**config.mk**
```make
export PLATFORM = ihp-sg13g2
export DESIGN_NAME = fma_operand_queue
export DESIGN_NICKNAME = d
export VERILOG_FILES = /design/src/rtl/fma_operand_queue_pkg.sv /design/src/rtl/fma_queue_mem.sv /design/src/rtl/fma_operand_queue.sv
export SDC_FILE = /design/constraint.sdc
export NUM_CORES = 1
export LEC_CHECK = 0
export BUFFER_PORTS_ARGS = -buffer_cell sg13g2_buf_2
export CAP_MARGIN = 15
export CORE_UTILIZATION = 41
export DETAILED_ROUTE_END_ITERATION = 6
export GPL_TIMING_DRIVEN = 0
export HOLD_SLACK_MARGIN = 0.03
export PLACE_DENSITY = 0.64
export SLEW_MARGIN = 20
export SYNTH_ARGS = -nofsm -noshare
export SYNTH_HDL_FRONTEND = slang
export SYNTH_SLANG_ARGS = --single-unit
```
**constraint.sdc**
```tcl
create_clock -name clk -period 1.2 [get_ports clk]
set_input_delay 0.06 -clock clk [delete_from_list [all_inputs] [get_ports clk]]
set_output_delay 0.06 -clock clk [all_outputs]
set_load 0.02 [all_outputs]
```
**src/rtl/fma_operand_queue_pkg.sv**
```systemverilog
// Shared constants and entry sizing for the fpfma operand queue.
// Default widths, op/rounding encodings and the packed entry width.
package fma_operand_queue_pkg;

  localparam int unsigned FMA_WIDTH     = 32;
  localparam int unsigned FMA_EXP_WIDTH = 8;
  localparam int unsigned FMA_SIG_WIDTH = 23;
  localparam int unsigned FMA_TAG_WIDTH = 4;
  localparam int unsigned FMA_DEPTH     = 4;

  localparam logic FMA_OP_ADD = 1'b0;
  localparam logic FMA_OP_SUB = 1'b1;

  localparam logic [1:0] RND_RZ   = 2'b00;
  localparam logic [1:0] RND_RN   = 2'b01;
  localparam logic [1:0] RND_PINF = 2'b10;
  localparam logic [1:0] RND_NINF = 2'b11;

  // Stored entry is {A, B, C', rnd, tag}
  function automatic int unsigned entry_w(input int unsigned width, input int unsigned tag_width);
    return 3 * width + 2 + tag_width;
  endfunction

  localparam int unsigned FMA_ENTRY_W = entry_w(FMA_WIDTH, FMA_TAG_WIDTH);

endpackage

```
**src/rtl/fma_queue_mem.sv**
```systemverilog
// Entry storage for the operand queue: synchronous write, combinational read.
module fma_queue_mem
  import fma_operand_queue_pkg::*;
#(
  parameter int unsigned DEPTH   = FMA_DEPTH,
  parameter int unsigned ENTRY_W = FMA_ENTRY_W
) (
  input  logic                       clk,
  input  logic                       we,
  input  logic [$clog2(DEPTH)-1:0]   wr_addr,
  input  logic [ENTRY_W-1:0]         wr_data,
  input  logic [$clog2(DEPTH)-1:0]   rd_addr,
  output logic [ENTRY_W-1:0]         rd_data_c
);

  logic [ENTRY_W-1:0] mem_q [DEPTH];

  always_ff @(posedge clk) begin
    if (we) begin
      mem_q[wr_addr] <= wr_data;
    end
  end

  assign rd_data_c = mem_q[rd_addr];

endmodule

```
**src/rtl/fma_operand_queue.sv**
```systemverilog
// In-order operand queue feeding fpfma; folds the add/sub op into C's sign
// and presents the head entry from flops so the datapath sees stable inputs.
module fma_operand_queue
  import fma_operand_queue_pkg::*;
#(
  parameter int unsigned WIDTH     = FMA_WIDTH,
  parameter int unsigned DEPTH     = FMA_DEPTH,
  parameter int unsigned TAG_WIDTH = FMA_TAG_WIDTH
) (
  input  logic                     clk,
  input  logic                     rst,
  input  logic                     flush,
  input  logic                     in_valid,
  output logic                     in_ready,
  input  logic [WIDTH-1:0]         in_a,
  input  logic [WIDTH-1:0]         in_b,
  input  logic [WIDTH-1:0]         in_c,
  input  logic                     in_op,
  input  logic [1:0]               in_rnd,
  input  logic [TAG_WIDTH-1:0]     in_tag,
  output logic                     out_valid,
  input  logic                     out_ready,
  output logic [WIDTH-1:0]         out_a,
  output logic [WIDTH-1:0]         out_b,
  output logic [WIDTH-1:0]         out_c,
  output logic [1:0]               out_rnd,
  output logic [TAG_WIDTH-1:0]     out_tag,
  output logic [$clog2(DEPTH):0]   count
);

  localparam int unsigned PTR_W   = $clog2(DEPTH);
  localparam int unsigned CNT_W   = PTR_W + 1;
  localparam int unsigned ENTRY_W = entry_w(WIDTH, TAG_WIDTH);

  if (DEPTH < 2 || (DEPTH & (DEPTH - 1)) != 0) begin : g_bad_depth
    $error("fma_operand_queue: DEPTH must be a power of 2 and at least 2");
  end

  logic [PTR_W-1:0]   wr_ptr;
  logic [PTR_W-1:0]   rd_ptr;
  logic [PTR_W-1:0]   rd_next_c;
  logic               push_c;
  logic               pop_c;
  logic               c_sign_c;
  logic [CNT_W-1:0]   count_next_c;
  logic [ENTRY_W-1:0] in_entry_c;
  logic [ENTRY_W-1:0] mem_rd_c;
  logic [ENTRY_W-1:0] head;

  // Subtract is folded into C's sign for every encoding, NaN and Inf included
  assign c_sign_c   = (in_op == FMA_OP_SUB) ? ~in_c[WIDTH-1] : in_c[WIDTH-1];
  assign in_entry_c = {in_a, in_b, c_sign_c, in_c[WIDTH-2:0], in_rnd, in_tag};

  // Flush suppresses both handshakes; in_ready is a flop so full blocks pushes
  assign push_c = in_valid & in_ready & ~flush;
  assign pop_c  = out_valid & out_ready & ~flush;

  assign rd_next_c    = rd_ptr + PTR_W'(1);
  assign count_next_c = count + CNT_W'(push_c) - CNT_W'(pop_c);

  fma_queue_mem #(
    .DEPTH   (DEPTH),
    .ENTRY_W (ENTRY_W)
  ) u_mem (
    .clk       (clk),
    .we        (push_c),
    .wr_addr   (wr_ptr),
    .wr_data   (in_entry_c),
    .rd_addr   (rd_next_c),
    .rd_data_c (mem_rd_c)
  );

  // Pointers, occupancy and the head output register
  always_ff @(posedge clk) begin
    if (rst) begin
      wr_ptr    <= '0;
      rd_ptr    <= '0;
      count     <= '0;
      out_valid <= 1'b0;
      in_ready  <= 1'b1;
      head      <= '0;
    end else if (flush) begin
      wr_ptr    <= '0;
      rd_ptr    <= '0;
      count     <= '0;
      out_valid <= 1'b0;
      in_ready  <= 1'b1;
    end else begin
      if (push_c) begin
        wr_ptr <= wr_ptr + PTR_W'(1);
      end
      if (pop_c) begin
        rd_ptr <= rd_next_c;
      end
      count     <= count_next_c;
      out_valid <= (count_next_c != '0);
      in_ready  <= (count_next_c < CNT_W'(DEPTH));
      // Next head comes from storage if one is queued behind it, else from the push
      if (pop_c && count > CNT_W'(1)) begin
        head <= mem_rd_c;
      end else if (push_c && (count == '0 || (pop_c && count == CNT_W'(1)))) begin
        head <= in_entry_c;
      end
    end
  end

  assign out_a   = head[ENTRY_W-1 -: WIDTH];
  assign out_b   = head[ENTRY_W-1-WIDTH -: WIDTH];
  assign out_c   = head[2+TAG_WIDTH +: WIDTH];
  assign out_rnd = head[TAG_WIDTH +: 2];
  assign out_tag = head[TAG_WIDTH-1:0];

endmodule

```
==> summary by stage, run 1 <==
Outcome
The flow ran to the end, but the final reports show violations. The final reports fail on fanout limit, setup timing.

Logic synthesis
The cell accounting for the most synthesized area is sg13g2_dfrbpq_1. After synthesis the netlist holds a flip-flop and latch count of 519. The share of Yosys cell area claimed by the top area cell type is 56.6%. In this run, distinct cell masters in the synthesized netlist total 32. The most used flip-flop cell after synthesis is sg13g2_dfrbpq_1. The synthesized area per cell is 25.6 µm².

The share of synthesized area occupied by flip-flops and latches is 56.6%. The post-synthesis instance total is 1,755. The area of the mapped netlist is 44,900 µm². By area the synthesized netlist is led by sg13g2_dfrbpq_1 57%, sg13g2_mux2_1 16%, sg13g2_mux4_1 8.7%, sg13g2_a21oi_1 3.7%, sg13g2_and4_1 3.3%.

sg13g2_dfrbpq_1 is the most common cell in the netlist. For this run, the number of Yosys warnings is 1. By count the netlist is led by 519 x sg13g2_dfrbpq_1, 405 x sg13g2_mux2_1, 181 x sg13g2_a21oi_1.

CTS
Clock tree synthesis found a total of 519 sinks. Clock-pin slew was measured on the worst setup and hold paths at 0.03 ns. No sink is reached through more buffers than the 3 on the longest clock path. Clock tree synthesis inserted a total of 82 buffers. CTS built an H-tree with a depth of 4.

TritonCTS built the clock tree. The clock latency on the worst-skew pair is 0.35 ns. Clock tree synthesis selected as its root buffer the cell sg13g2_buf_16.

STA
The post-route minimum period is 1.42 ns. In this run the tightest slew margin relative to its limit is 84.6%. After routing, the total negative slack on setup checks comes to -31.50 ns. Setup repair after global routing could not meet its margin everywhere. The worst path uses 118% of the clock period. The number of max-slew violations in the final report was 0. The maximum clock rate is 704 MHz. The setup-violating endpoint count in the final report is 423. The count of final hold-check violations is 0.

The final worst clock skew is 0.0205 ns. The number of max-fanout violations in the final report is 1. Setup slack on the critical path of the routed design comes to -0.221 ns. The measured slew at the worst slew-check pin is 0.385 ns.

Floorplanning
After floorplanning, the core was divided into 87 placement rows. The width of the chip is 366 µm. For this design the top-level I/O count stands at 215. The floorplan step defined a die boundary enclosing 134,000 µm². The core region area is 109,000 µm². Once the floorplan was initialized, standard cells occupied 41.3% of the core. From bottom edge to top edge, the die measures 366 µm. The flow inserted 0 tap cells.

Worst setup path
The critical path contains buffers and inverters numbering 7 combined. The family with the most delay on the worst path is buffers and inverters. In this run the worst path has a maximum fanout of 8. Counting stages on the worst path, the most repeated cell is sg13g2_buf_16.

The required time of the critical path is 1.42 ns. The launching element type of the critical path is a register. At the worst endpoint, the arrival time is 1.64 ns. The slack of the worst reg-to-reg path is -0.22 ns.

Traced cell by cell, the critical path runs through buf_8 > or3_1 > a221oi_1 > buf_8 > buf_16 > buf_16 > buf_8 > buf_16 > buf_16 > o21ai_1 > a21oi_1. The biggest cell delay along the critical path is 0.20 ns. The critical setup path kind is reg -> reg. The highest-delay cell along the critical path is sg13g2_a221oi_1. STA classifies the critical path endpoint as a register.

Routing
Using the TritonRoute via totals, the vias-per-cell ratio works out to 5.88. Dividing the detail-routed wire length by the instance count gives 35.8 µm. The Metal4 wire length is 1.75 mm.

The total vias in the final route is 16,500. The routed wire length is 101 mm. The routed length on Metal2 is 53.1 mm. The starting DRC count in detailed routing is 678. The first TritonRoute pass finished after 4 iterations.

The DRC violation count after routing is 0. The total length of routed Metal3 wires is 45.7 mm. Once detail routing completed, the nets flagged for antenna violations numbered 0.

Layout
The multi-input logic area is 16,500 µm². For this run, the post-layout net count is 2,905. The share of post-route cells with drive strength above 1 is 21.4%. The sequential cells in the finished layout cover a total of 25,400 µm². From synthesis to final layout, the design area changed by 38.7%. The number of antenna diodes in the final layout is 0.

The number of fill cells is 5,257.

Pwr
The power density over the cells is 771 nW/µm². The design draws 0.0480 W. The analysis attributes to cell leakage a power of 3510 nW. The maximum vdd drop is 26.6 mV.

Min path
The min-delay analysis places its worst path in the category in -> reg.

Placed design
The total half-perimeter wirelength after legalization and detailed placement is 73.8 mm. The post-placement setup slack is -1.28 ns. The count of buffers inserted at the top-level ports is 112.

The routability congestion estimate from global placement is 0.506.

Global route
Global routing consumed, over all layers together, 9.62% of the routing resources. The first global-routing pass estimated 146 mm of wire. Entering global routing, the biggest net connects 17 pins. The via count of the first global-routing pass is 18,100. The number of antenna violations at the first check in global routing was 0. The remaining global-route overflow is 0.

Flow run
Max-cap violations in this run came to 0.
[report_power, final]
part / internal (W) / switching (W)
clock network: 0.0117 / 0.00553
logic: 0.00263 / 0.00174
registers: 0.0257 / 0.000640
total: 0.0401 / 0.00791
[final timing paths]
check | startpoint | end | cells past startpoint
worst min-delay path | out_ready | out_valid | 5
worst max register to register | count[1] | head[4] | 11
worst min register to register | u_mem.mem_q[1][37] | u_mem.mem_q[1][37] | 2
worst max-delay path | count[1] | head[4] | 11
[flip-flops by register name, summed over array words and instances, names as in the netlist]
name and flops:
u_mem.mem_q 408, head 102, count 3, rd_ptr 2, wr_ptr 2, in_ready 1, out_valid 1
[layout make-up]
type                            count  share of cell area (%)
Sequential cell                   519                    40.8
Multi-Input combinational cell    968                    26.4
Timing Repair Buffer              446                    13.0
Clock buffer                       97                    7.06
Buffer                            256                    6.61
Tie cell                          519                    6.05
Inverter                            5                  0.0466
Clock inverter                      1                 0.00874
[metal layers]
| metal | global-route usage, % | up-vias | share of wire (%) |
|---|---|---|---|
| Metal2 | 22.6 | 7793 | 53 |
| Metal3 | 16.2 | 185 | 45 |
| Metal4 | 0.220 | 0 | 1.7 |
| Metal1 | - | 8555 | - |
| Metal5 | 0 | - | 0 |
[through the flow]
| step | instances | hold WS, ns | util [%] | area (µm²) |
|---|---|---|---|---|
| after floorplan | 2273 | 0.191 | - | 48700 |
| after global placement | 2385 | 0.295 | 45.7 | 49700 |
| after detailed placement | 2530 | 0.305 | 46.7 | 50700 |
| after CTS | 2783 | 0.118 | 55.7 | 60500 |
| after global routing | 2811 | 0.134 | 57.4 | 62300 |
| final | 2811 | 0.175 | 57.4 | 62300 |
[worst reg2reg max path: stages (launching register included)]
cell             delay, ns
sg13g2_dfrbpq_2       0.19
sg13g2_buf_8          0.08
sg13g2_or3_1          0.16
sg13g2_a221oi_1       0.20
sg13g2_buf_8          0.15
sg13g2_buf_16         0.08
sg13g2_buf_16         0.09
sg13g2_buf_8          0.08
sg13g2_buf_16         0.07
sg13g2_buf_16         0.07
sg13g2_o21ai_1        0.07
sg13g2_a21oi_1        0.09
[placed cells by master (no fill, tap or decap), types with 13 or more instances in the layout]
master and count:
sg13g2_buf_4 44, sg13g2_a21oi_1 133, sg13g2_buf_16 203, sg13g2_buf_1 179, sg13g2_mux2_1 405, sg13g2_o21ai_1 103
sg13g2_mux4_1 102, sg13g2_a21oi_2 77, sg13g2_dfrbpq_1 514, sg13g2_tiehi 519, sg13g2_buf_2 178, sg13g2_nor2_1 13
sg13g2_buf_8 89, sg13g2_dlygate4sd3_1 106, sg13g2_and4_1 102
[kinds of logic after synthesis]
| group | synth area share, % |
|---|---|
| AOI/OAI and AO/OA | 6.74 |
| muxes | 25.0 |
| xor gates and xnor gates | 0.226 |
| DFF | 56.6 |
| buffers and inverters | 7.33 |
| other | 0.0162 |
| and+or+nand+nor | 4.03 |
[repair_timing]
item	in CTS	in global routing
setup buffers	49	37
gates resized for setup	401	141
pin swaps	10	19
hold endpoints to repair	507	0
setup endpoints to repair	513	467
hold buffers	106	0
No activity file was read; power rests on OpenSTA's default activity.
==> run 2, diff against run 1 <==
--- a/config.mk
+++ b/config.mk
@@ -12,6 +12,7 @@
 export GPL_TIMING_DRIVEN = 0
 export HOLD_SLACK_MARGIN = 0.03
 export PLACE_DENSITY = 0.64
+export SKIP_CTS_REPAIR_TIMING = 1
 export SLEW_MARGIN = 20
 export SYNTH_ARGS = -nofsm -noshare
 export SYNTH_HDL_FRONTEND = slang
==> run 2 against run 1 <==
Effect of this change:
- the run still ends with fanout limit, setup timing unresolved
- sequential share of layout area rose by 0.20 points
- total power fell by 0.12%
- first-iteration DRC count fell by 9.0%
==> summary by stage, run 2 (synthesized netlist as in run 1, its figures left out) <==
Outcome
The run finished, with violations left. The final reports fail on fanout limit, setup timing.

Global route
In the global route stage, overall resource usage came out at 9.29%. The remaining global-route overflow is 0. The number of antenna violations at the first check in global routing came to 0. Entering global routing, the biggest net connects 17 pins.

The first global-routing pass estimated 140 mm of wire. The via count of the first global-routing pass is 17,400.

Routing
The number of nets with antenna violations after routing is 0. The routed wire length is 101 mm. After detailed routing, the wire length on Metal2 is 53.7 mm. The pre-antenna-repair detailed-routing pass consisted of 4 iterations. For this block, the initial DRC count from the detailed router was 617.

The total vias in the final route is 16,600. The DRC violation count after routing is 0. The total length of routed Metal3 wires is 45.4 mm. Detailed routing placed a total of 1.77 mm of wire on Metal4. Dividing the detail-routed wire length by the instance count gives 35.9 µm. The per-cell via count in the routed design is 5.89.

Worst setup path
The slack of the worst reg-to-reg path is -0.24 ns. The critical path arrival is 1.66 ns. The worst register-to-register path ends at head[73]. The worst setup path is of the reg -> reg kind. The source of the worst register-to-register timing path is count[0]. The depth of the worst register-to-register path is 12.

STA classifies the critical path startpoint as a register. The largest driver fanout on the critical path is 8. STA classifies the critical path endpoint as a register. The required time of the critical path is 1.42 ns.

Pwr
For this design the static power due to leakage is 3530 nW. The maximum vdd drop is 21.2 mV. Power spread over the standard cell area amounts to 773 nW/µm².

Layout
The flip-flop count of the largest register after layout is 408. The largest register by flop count is u_mem.mem_q. The net count of the finished layout is 2,907. The area growth from synthesis to layout is 38.1%. The share of post-route cells with drive strength above 1 is 21.2%. The largest registers in the layout are u_mem.mem_q: 408 flops, head: 102 flops, count: 3 flops. The share of the core filled with cells in the final layout is 57.1%. In the layout the commonest cells are 519 x sg13g2_tiehi, 514 x sg13g2_dfrbpq_1, 405 x sg13g2_mux2_1. Leaving out fill and tap cells, the most frequent cell in the layout is sg13g2_tiehi. The number of diodes is 0.

Floorplanning
The floorplan die area is 134,000 µm². The initial utilization of the core area, before any placement, comes to 41.3%. From bottom edge to top edge, the die measures 366 µm. The die is 366 µm wide.

Pin placement for this block handled 215 I/O pins. The number of well taps is 0. The core region area is 109,000 µm².

The floorplan has 87 rows.

STA
For the finished layout, the period the worst path requires is 1.44 ns. In the post-route analysis, the smallest setup slack over all paths is -0.235 ns. Setup repair after global routing could not meet its margin everywhere. The measured slew at the worst slew-check pin is 0.409 ns. The final worst clock skew is 0.0176 ns. Timing would allow up to 697 MHz. The count of final hold-check violations came to 0. The number of max-fanout violations in the final report is 1. The fraction of the cycle the final worst path needs is 120%. The aggregate negative setup slack is -44.54 ns. The number of max-slew violations in the final report is 0.

Setup violations remaining at the end of the flow were counted as 438. In this run the tightest slew margin relative to its limit is 83.7%. Hold is met by 0.109 ns.

CTS
The clock passes through at most 3 buffers. The deepest level of the CTS H-tree is 4. After clock tree synthesis, the clock-pin slew on the worst setup and hold paths is 0.02 ns.

The clock latency on the worst-skew pair is 0.34 ns. CTS placed an instance of sg13g2_buf_16 at the clock tree root. TritonCTS built the clock tree. The number of clock buffers inserted by TritonCTS is 82. The clock net sink count is 519.

Min path
The source of the worst hold timing path is in_op. The tightest min-delay check is of the in -> reg type. Counting instances, the worst hold path has a depth of 3.

The path with the worst hold slack has its endpoint at u_mem.mem_q[2][37].

Placed design
The count of buffers inserted at the top-level ports is 112. The congestion estimate from routability-driven global placement came to 0.506. The total half-perimeter wirelength after legalization and detailed placement is 73.8 mm.

Flow run
The count of max-cap constraint violations is 0.
-- run 2: cell types whose count changed in the layout (fill, tap and decap cells not counted) --
| cell | previous run | this run |
|---|---|---|
| sg13g2_nor4_2 | 2 | 4 |
| sg13g2_buf_2 | 178 | 184 |
| sg13g2_nor4_1 | 2 | 0 |
| sg13g2_dlygate4sd3_1 | 106 | 103 |
| sg13g2_buf_16 | 203 | 194 |
| sg13g2_a21oi_2 | 77 | 71 |
| sg13g2_a21oi_1 | 133 | 139 |
| sg13g2_buf_8 | 89 | 92 |
| sg13g2_buf_1 | 179 | 184 |
-- run 2: layer usage --
metal,track usage [%],share of wire (%),vias up
Metal1,-,-,8567
Metal5,0,0.042,-
Metal4,0.242,1.8,10
Metal2,21.7,53,7760
Metal3,15.7,45,223
-- run 2: cell type report --
| cell class | instances | area, µm² |
|---|---|---|
| Timing Repair Buffer | 442 | 7830 |
| Fill cell | 5249 | 46600 |
| Clock inverter | 1 | 5.44 |
| Inverter | 5 | 29.0 |
| Clock buffer | 97 | 4400 |
| Multi-Input combinational cell | 968 | 16400 |
| Tie cell | 519 | 3770 |
| Sequential cell | 519 | 25400 |
| Buffer | 262 | 4060 |
-- run 2: metrics by stage --
| step | worst slack [ns] | area, µm² | instances | total power, W |
|---|---|---|---|---|
| 2_1_floorplan | 0.00308 | 48700 | 2273 | 0.0289 |
| 3_3_place_gp | -0.173 | 49700 | 2385 | 0.0298 |
| 3_5_place_dp | -1.28 | 50700 | 2530 | 0.0300 |
| 4_1_cts | -1.31 | 55100 | 2628 | 0.0473 |
| 5_1_grt | -0.308 | 62000 | 2813 | 0.0491 |
| 6_report | -0.235 | 62000 | 2813 | 0.0479 |
-- run 2: worst max path at each step --
stage | from | to | slack [ns] | depth (start not counted)
floorplan | count[2] | head[18] | 0.003 | 8
global placement | count[1] | head[26] | -0.17 | 8
detailed placement | in_ready | head[100] | -1.28 | 11
CTS | in_ready | head[37] | -1.31 | 11
global route | in_ready | head[37] | -0.31 | 11
finish | count[0] | head[73] | -0.24 | 12
-- run 2: where the power goes --
part	internal [W]	switching, W	total, W
Sequential	0.0257	0.000644	0.0264
Combinational	0.00255	0.00173	0.00428
Clock	0.0117	0.00556	0.0173
Total	0.0400	0.00793	0.0479
-- run 2: critical path, cell delays in order (launching register included) --
cell and delay [ns]:
sg13g2_dfrbpq_2 0.18, sg13g2_buf_4 0.09, sg13g2_or3_1 0.16, sg13g2_a221oi_1 0.19
sg13g2_buf_8 0.15, sg13g2_buf_16 0.08, sg13g2_buf_16 0.09, sg13g2_buf_8 0.08
sg13g2_buf_16 0.06, sg13g2_buf_16 0.06, sg13g2_buf_16 0.06, sg13g2_buf_16 0.07
sg13g2_a21oi_1 0.05
==> run 3, diff against run 2 <==
--- a/config.mk
+++ b/config.mk
@@ -17,3 +17,4 @@
 export SYNTH_ARGS = -nofsm -noshare
 export SYNTH_HDL_FRONTEND = slang
 export SYNTH_SLANG_ARGS = --single-unit
+export TNS_END_PERCENT = 1
==> run 3 against run 2 <==
Effect of this change:
- the flow still finishes with violations (fanout limit, setup timing)
- first-iteration DRC count is 13% lower
- via count fell by 2.5%
- utilization down 2.6 points
- clock skew decreased by 0.0046 ns
- count of clock-buffer cells in the layout unchanged
- flip-flop and latch count unchanged
- critical path depth down 3
- register-to-register slack gained 0.02 ns
- combinational power shrank 7.2%
- critical path type unchanged
- largest power group unchanged
==> summary by stage, run 3 (synthesized netlist as in run 1, its figures left out) <==
Outcome
The flow ran to the end, but the final reports show violations. The final reports fail on fanout limit, setup timing.

Worst setup path
The cell family contributing the most delay on the critical path is buffers and inverters. In this run the worst setup path begins at count[0]. The source of the worst register-to-register timing path is count[0]. Counting buffers and inverters, the worst setup path is 9 cells deep. The worst setup path is of the reg -> reg kind.

The depth of the worst register-to-register path is 9. The slowest stage of the critical path is the sg13g2_a221oi_1 cell. The worst setup path is launched from a register. The slack of the worst reg-to-reg path is -0.21 ns.

The required time of the critical path is 1.41 ns. Walking the worst path, the cells encountered are buf_4 > or3_1 > a221oi_1 > buf_8 > buf_2 > buf_8 > buf_2 > o21ai_1 > a21oi_1. The number of buffers and inverters on the critical path is 5.

The critical path arrival is 1.62 ns. The largest driver fanout on the critical path is 8. The worst setup path is captured at a register.

The worst register-to-register path ends at head[64]. In this run the worst setup path terminates at head[64]. The biggest cell delay along the critical path is 0.19 ns.

STA
The measured slew at the worst slew-check pin is 0.361 ns. Setup repair after global routing could not meet its margin everywhere. In the post-route analysis, the smallest setup slack over all paths is -0.211 ns. The setup-violating endpoint count in the final report is 393. The post-route minimum period is 1.41 ns. The number of max-fanout violations in the final report is 1.

For this run, the top clock speed supported by timing is 709 MHz. The worst pin sits at a relative slew slack of 85.6%. The number of max-slew violations in the final report is 0. The final worst clock skew is 0.0130 ns.

The worst-case hold slack is 0.0879 ns. The count of final hold-check violations is 0. The fraction of the cycle the final worst path needs is 118%.

Routing
The routed wire length is 98.0 mm. Dividing the detail-routed via count by the number of cells gives 5.87. The starting DRC count in detailed routing is 537.

In the routed design, unresolved DRC markers number 0. The routed wirelength normalized by instance count is 35.6 µm. The routed length on Metal2 is 51.8 mm. Summed over all nets, wire length on Metal3 after detailed routing comes to 44.8 mm. The number of nets with antenna violations after routing is 0.

The detailed router placed 16,200 vias in this run. The Metal4 wire length is 1.35 mm. The first detailed-routing pass took 4 iterations.

Placed design
After detailed placement, the total cell area comes to 50,700 µm². Summed over all nets, the half-perimeter wirelength after detailed placement is 73.8 mm. The routability congestion estimate from global placement is 0.506. OpenSTA, run right after detailed placement, puts the worst setup slack at -1.28 ns. Input and output buffers added on the ports amount to 112.

Layout
The largest register by flop count is u_mem.mem_q. The library cell used most frequently in the layout, excluding fill and tap cells, is sg13g2_tiehi. The number of nets in the final layout is 2,845.

The post-route standard cell area excluding fillers is 59,200 µm². Counting the fill cells in the layout gives 5,498. In the final layout, flip-flops and latches occupy 25,400 µm².

The number of diodes is 0. In the final layout, the registers with the most flip-flops are u_mem.mem_q: 408 flops, head: 102 flops, count: 3 flops. Cells with a size suffix above 1 make up 19.0% of the layout. The register with the most flip-flops in the layout has 408 of them. Compared with the post-synthesis result, the final layout area differs by 31.8%.

The multi-input logic area is 16,300 µm². In the layout the commonest cells are 519 x sg13g2_tiehi, 514 x sg13g2_dfrbpq_1, 405 x sg13g2_mux2_1.

Global route
The first global-routing pass estimated 140 mm of wire. Entering global routing, the biggest net connects 17 pins. The number of antenna violations at the first check in global routing was 0.

The via count of the first global-routing pass is 17,400. The remaining global-route overflow is 0. The overall track demand over capacity in global routing is 9.29%.

CTS
TritonCTS built the clock tree. The deepest level of the CTS H-tree is 4. The library cell used as clock root buffer is sg13g2_buf_16.

Clock-pin slew was measured on the worst setup and hold paths at 0.02 ns. The tree built by TritonCTS fans out to 519 sinks. Clock tree synthesis inserted a total of 82 buffers. In this run the deepest clock path goes through 3 buffers. The later pin in the worst-skew pair is clocked with a latency of 0.34 ns.

Pwr
Of the total power, the share spent switching nets is 16.4%. The share of total power in combinational logic is 8.3%. The clock network accounts for 36.2% of the total power. The reported net switching power is 0.00780 W. Registers are responsible for 55.4% of the overall power. Cell internal power was estimated by the tool at 0.0398 W. The leakage power of the design is 3610 nW. Summing internal, switching and leakage power gives 0.0476 W.

The maximum vdd drop is 17.9 mV. Dividing total power by cell area gives a power density of 804 nW/µm².

Floorplanning
The flow inserted 0 tap cells. 215 I/O pins were placed. For this configuration, the core starts out at a cell density of 41.3%. The floorplan step set the die height to 366 µm. The width of the chip is 366 µm. In this run the core area contains 87 standard-cell rows.

The floorplan step defined a core boundary enclosing 109,000 µm². The floorplan die area is 134,000 µm².

Min path
The worst hold path passes through 3 cells. The path type of the worst min-delay path is in -> reg.

Flow run
Max-cap violations in this run came to 0.
run 3: stage by stage:
step	utilization (%)	setup TNS, ns	std cells
CTS	50.8	-393.99	2628
global placement	45.7	-36.53	2385
global route	54.5	-71.06	2751
floorplan	-	0	2273
detailed placement	46.7	-384.96	2530
finish	54.5	-32.44	2751
run 3: power groups by stage:
stage | clock network, W | logic [W] | registers (W)
after floorplan | 0 | 0.00248 | 0.0264
after global placement | 0 | 0.00331 | 0.0265
after detailed placement | 0 | 0.00349 | 0.0265
after CTS | 0.0174 | 0.00352 | 0.0264
after global routing | 0.0180 | 0.00428 | 0.0265
final | 0.0172 | 0.00397 | 0.0264
run 3: metal layers:
layer	part of all wire (%)	global-route usage, %
Metal5	0.049	0
Metal4	1.4	0.242
Metal3	46	15.7
Metal2	53	21.7
run 3: how the worst min path moves through the flow:
stage / to / from / slack, ns
CTS: u_mem.mem_q[1][16] / in_c[10] / -0.10
floorplan: out_valid / rst / 0.19
global placement: u_mem.mem_q[1][37] / u_mem.mem_q[1][37] / 0.29
finish: u_mem.mem_q[1][37] / in_c[31] / 0.09
detailed placement: u_mem.mem_q[1][37] / u_mem.mem_q[1][37] / 0.30
global route: u_mem.mem_q[1][37] / in_c[31] / 0.04
run 3: tightest hold or removal path, delay by kind of cell:
kind                      cells  cell delay [ns]
xor gates and xnor gates      1             0.18
AOI/OAI and AO/OA             1             0.09
buffers and inverters         1             0.06
run 3: cell type report:
class	count	area share [%]
inverters	5	0.0491
clock inverters	1	0.00920
repair buffers	380	9.78
multi-input cells	968	27.5
flip-flops and latches	519	43.0
clock buffers	97	7.44
tie cells	519	6.37
plain buffers	262	5.85
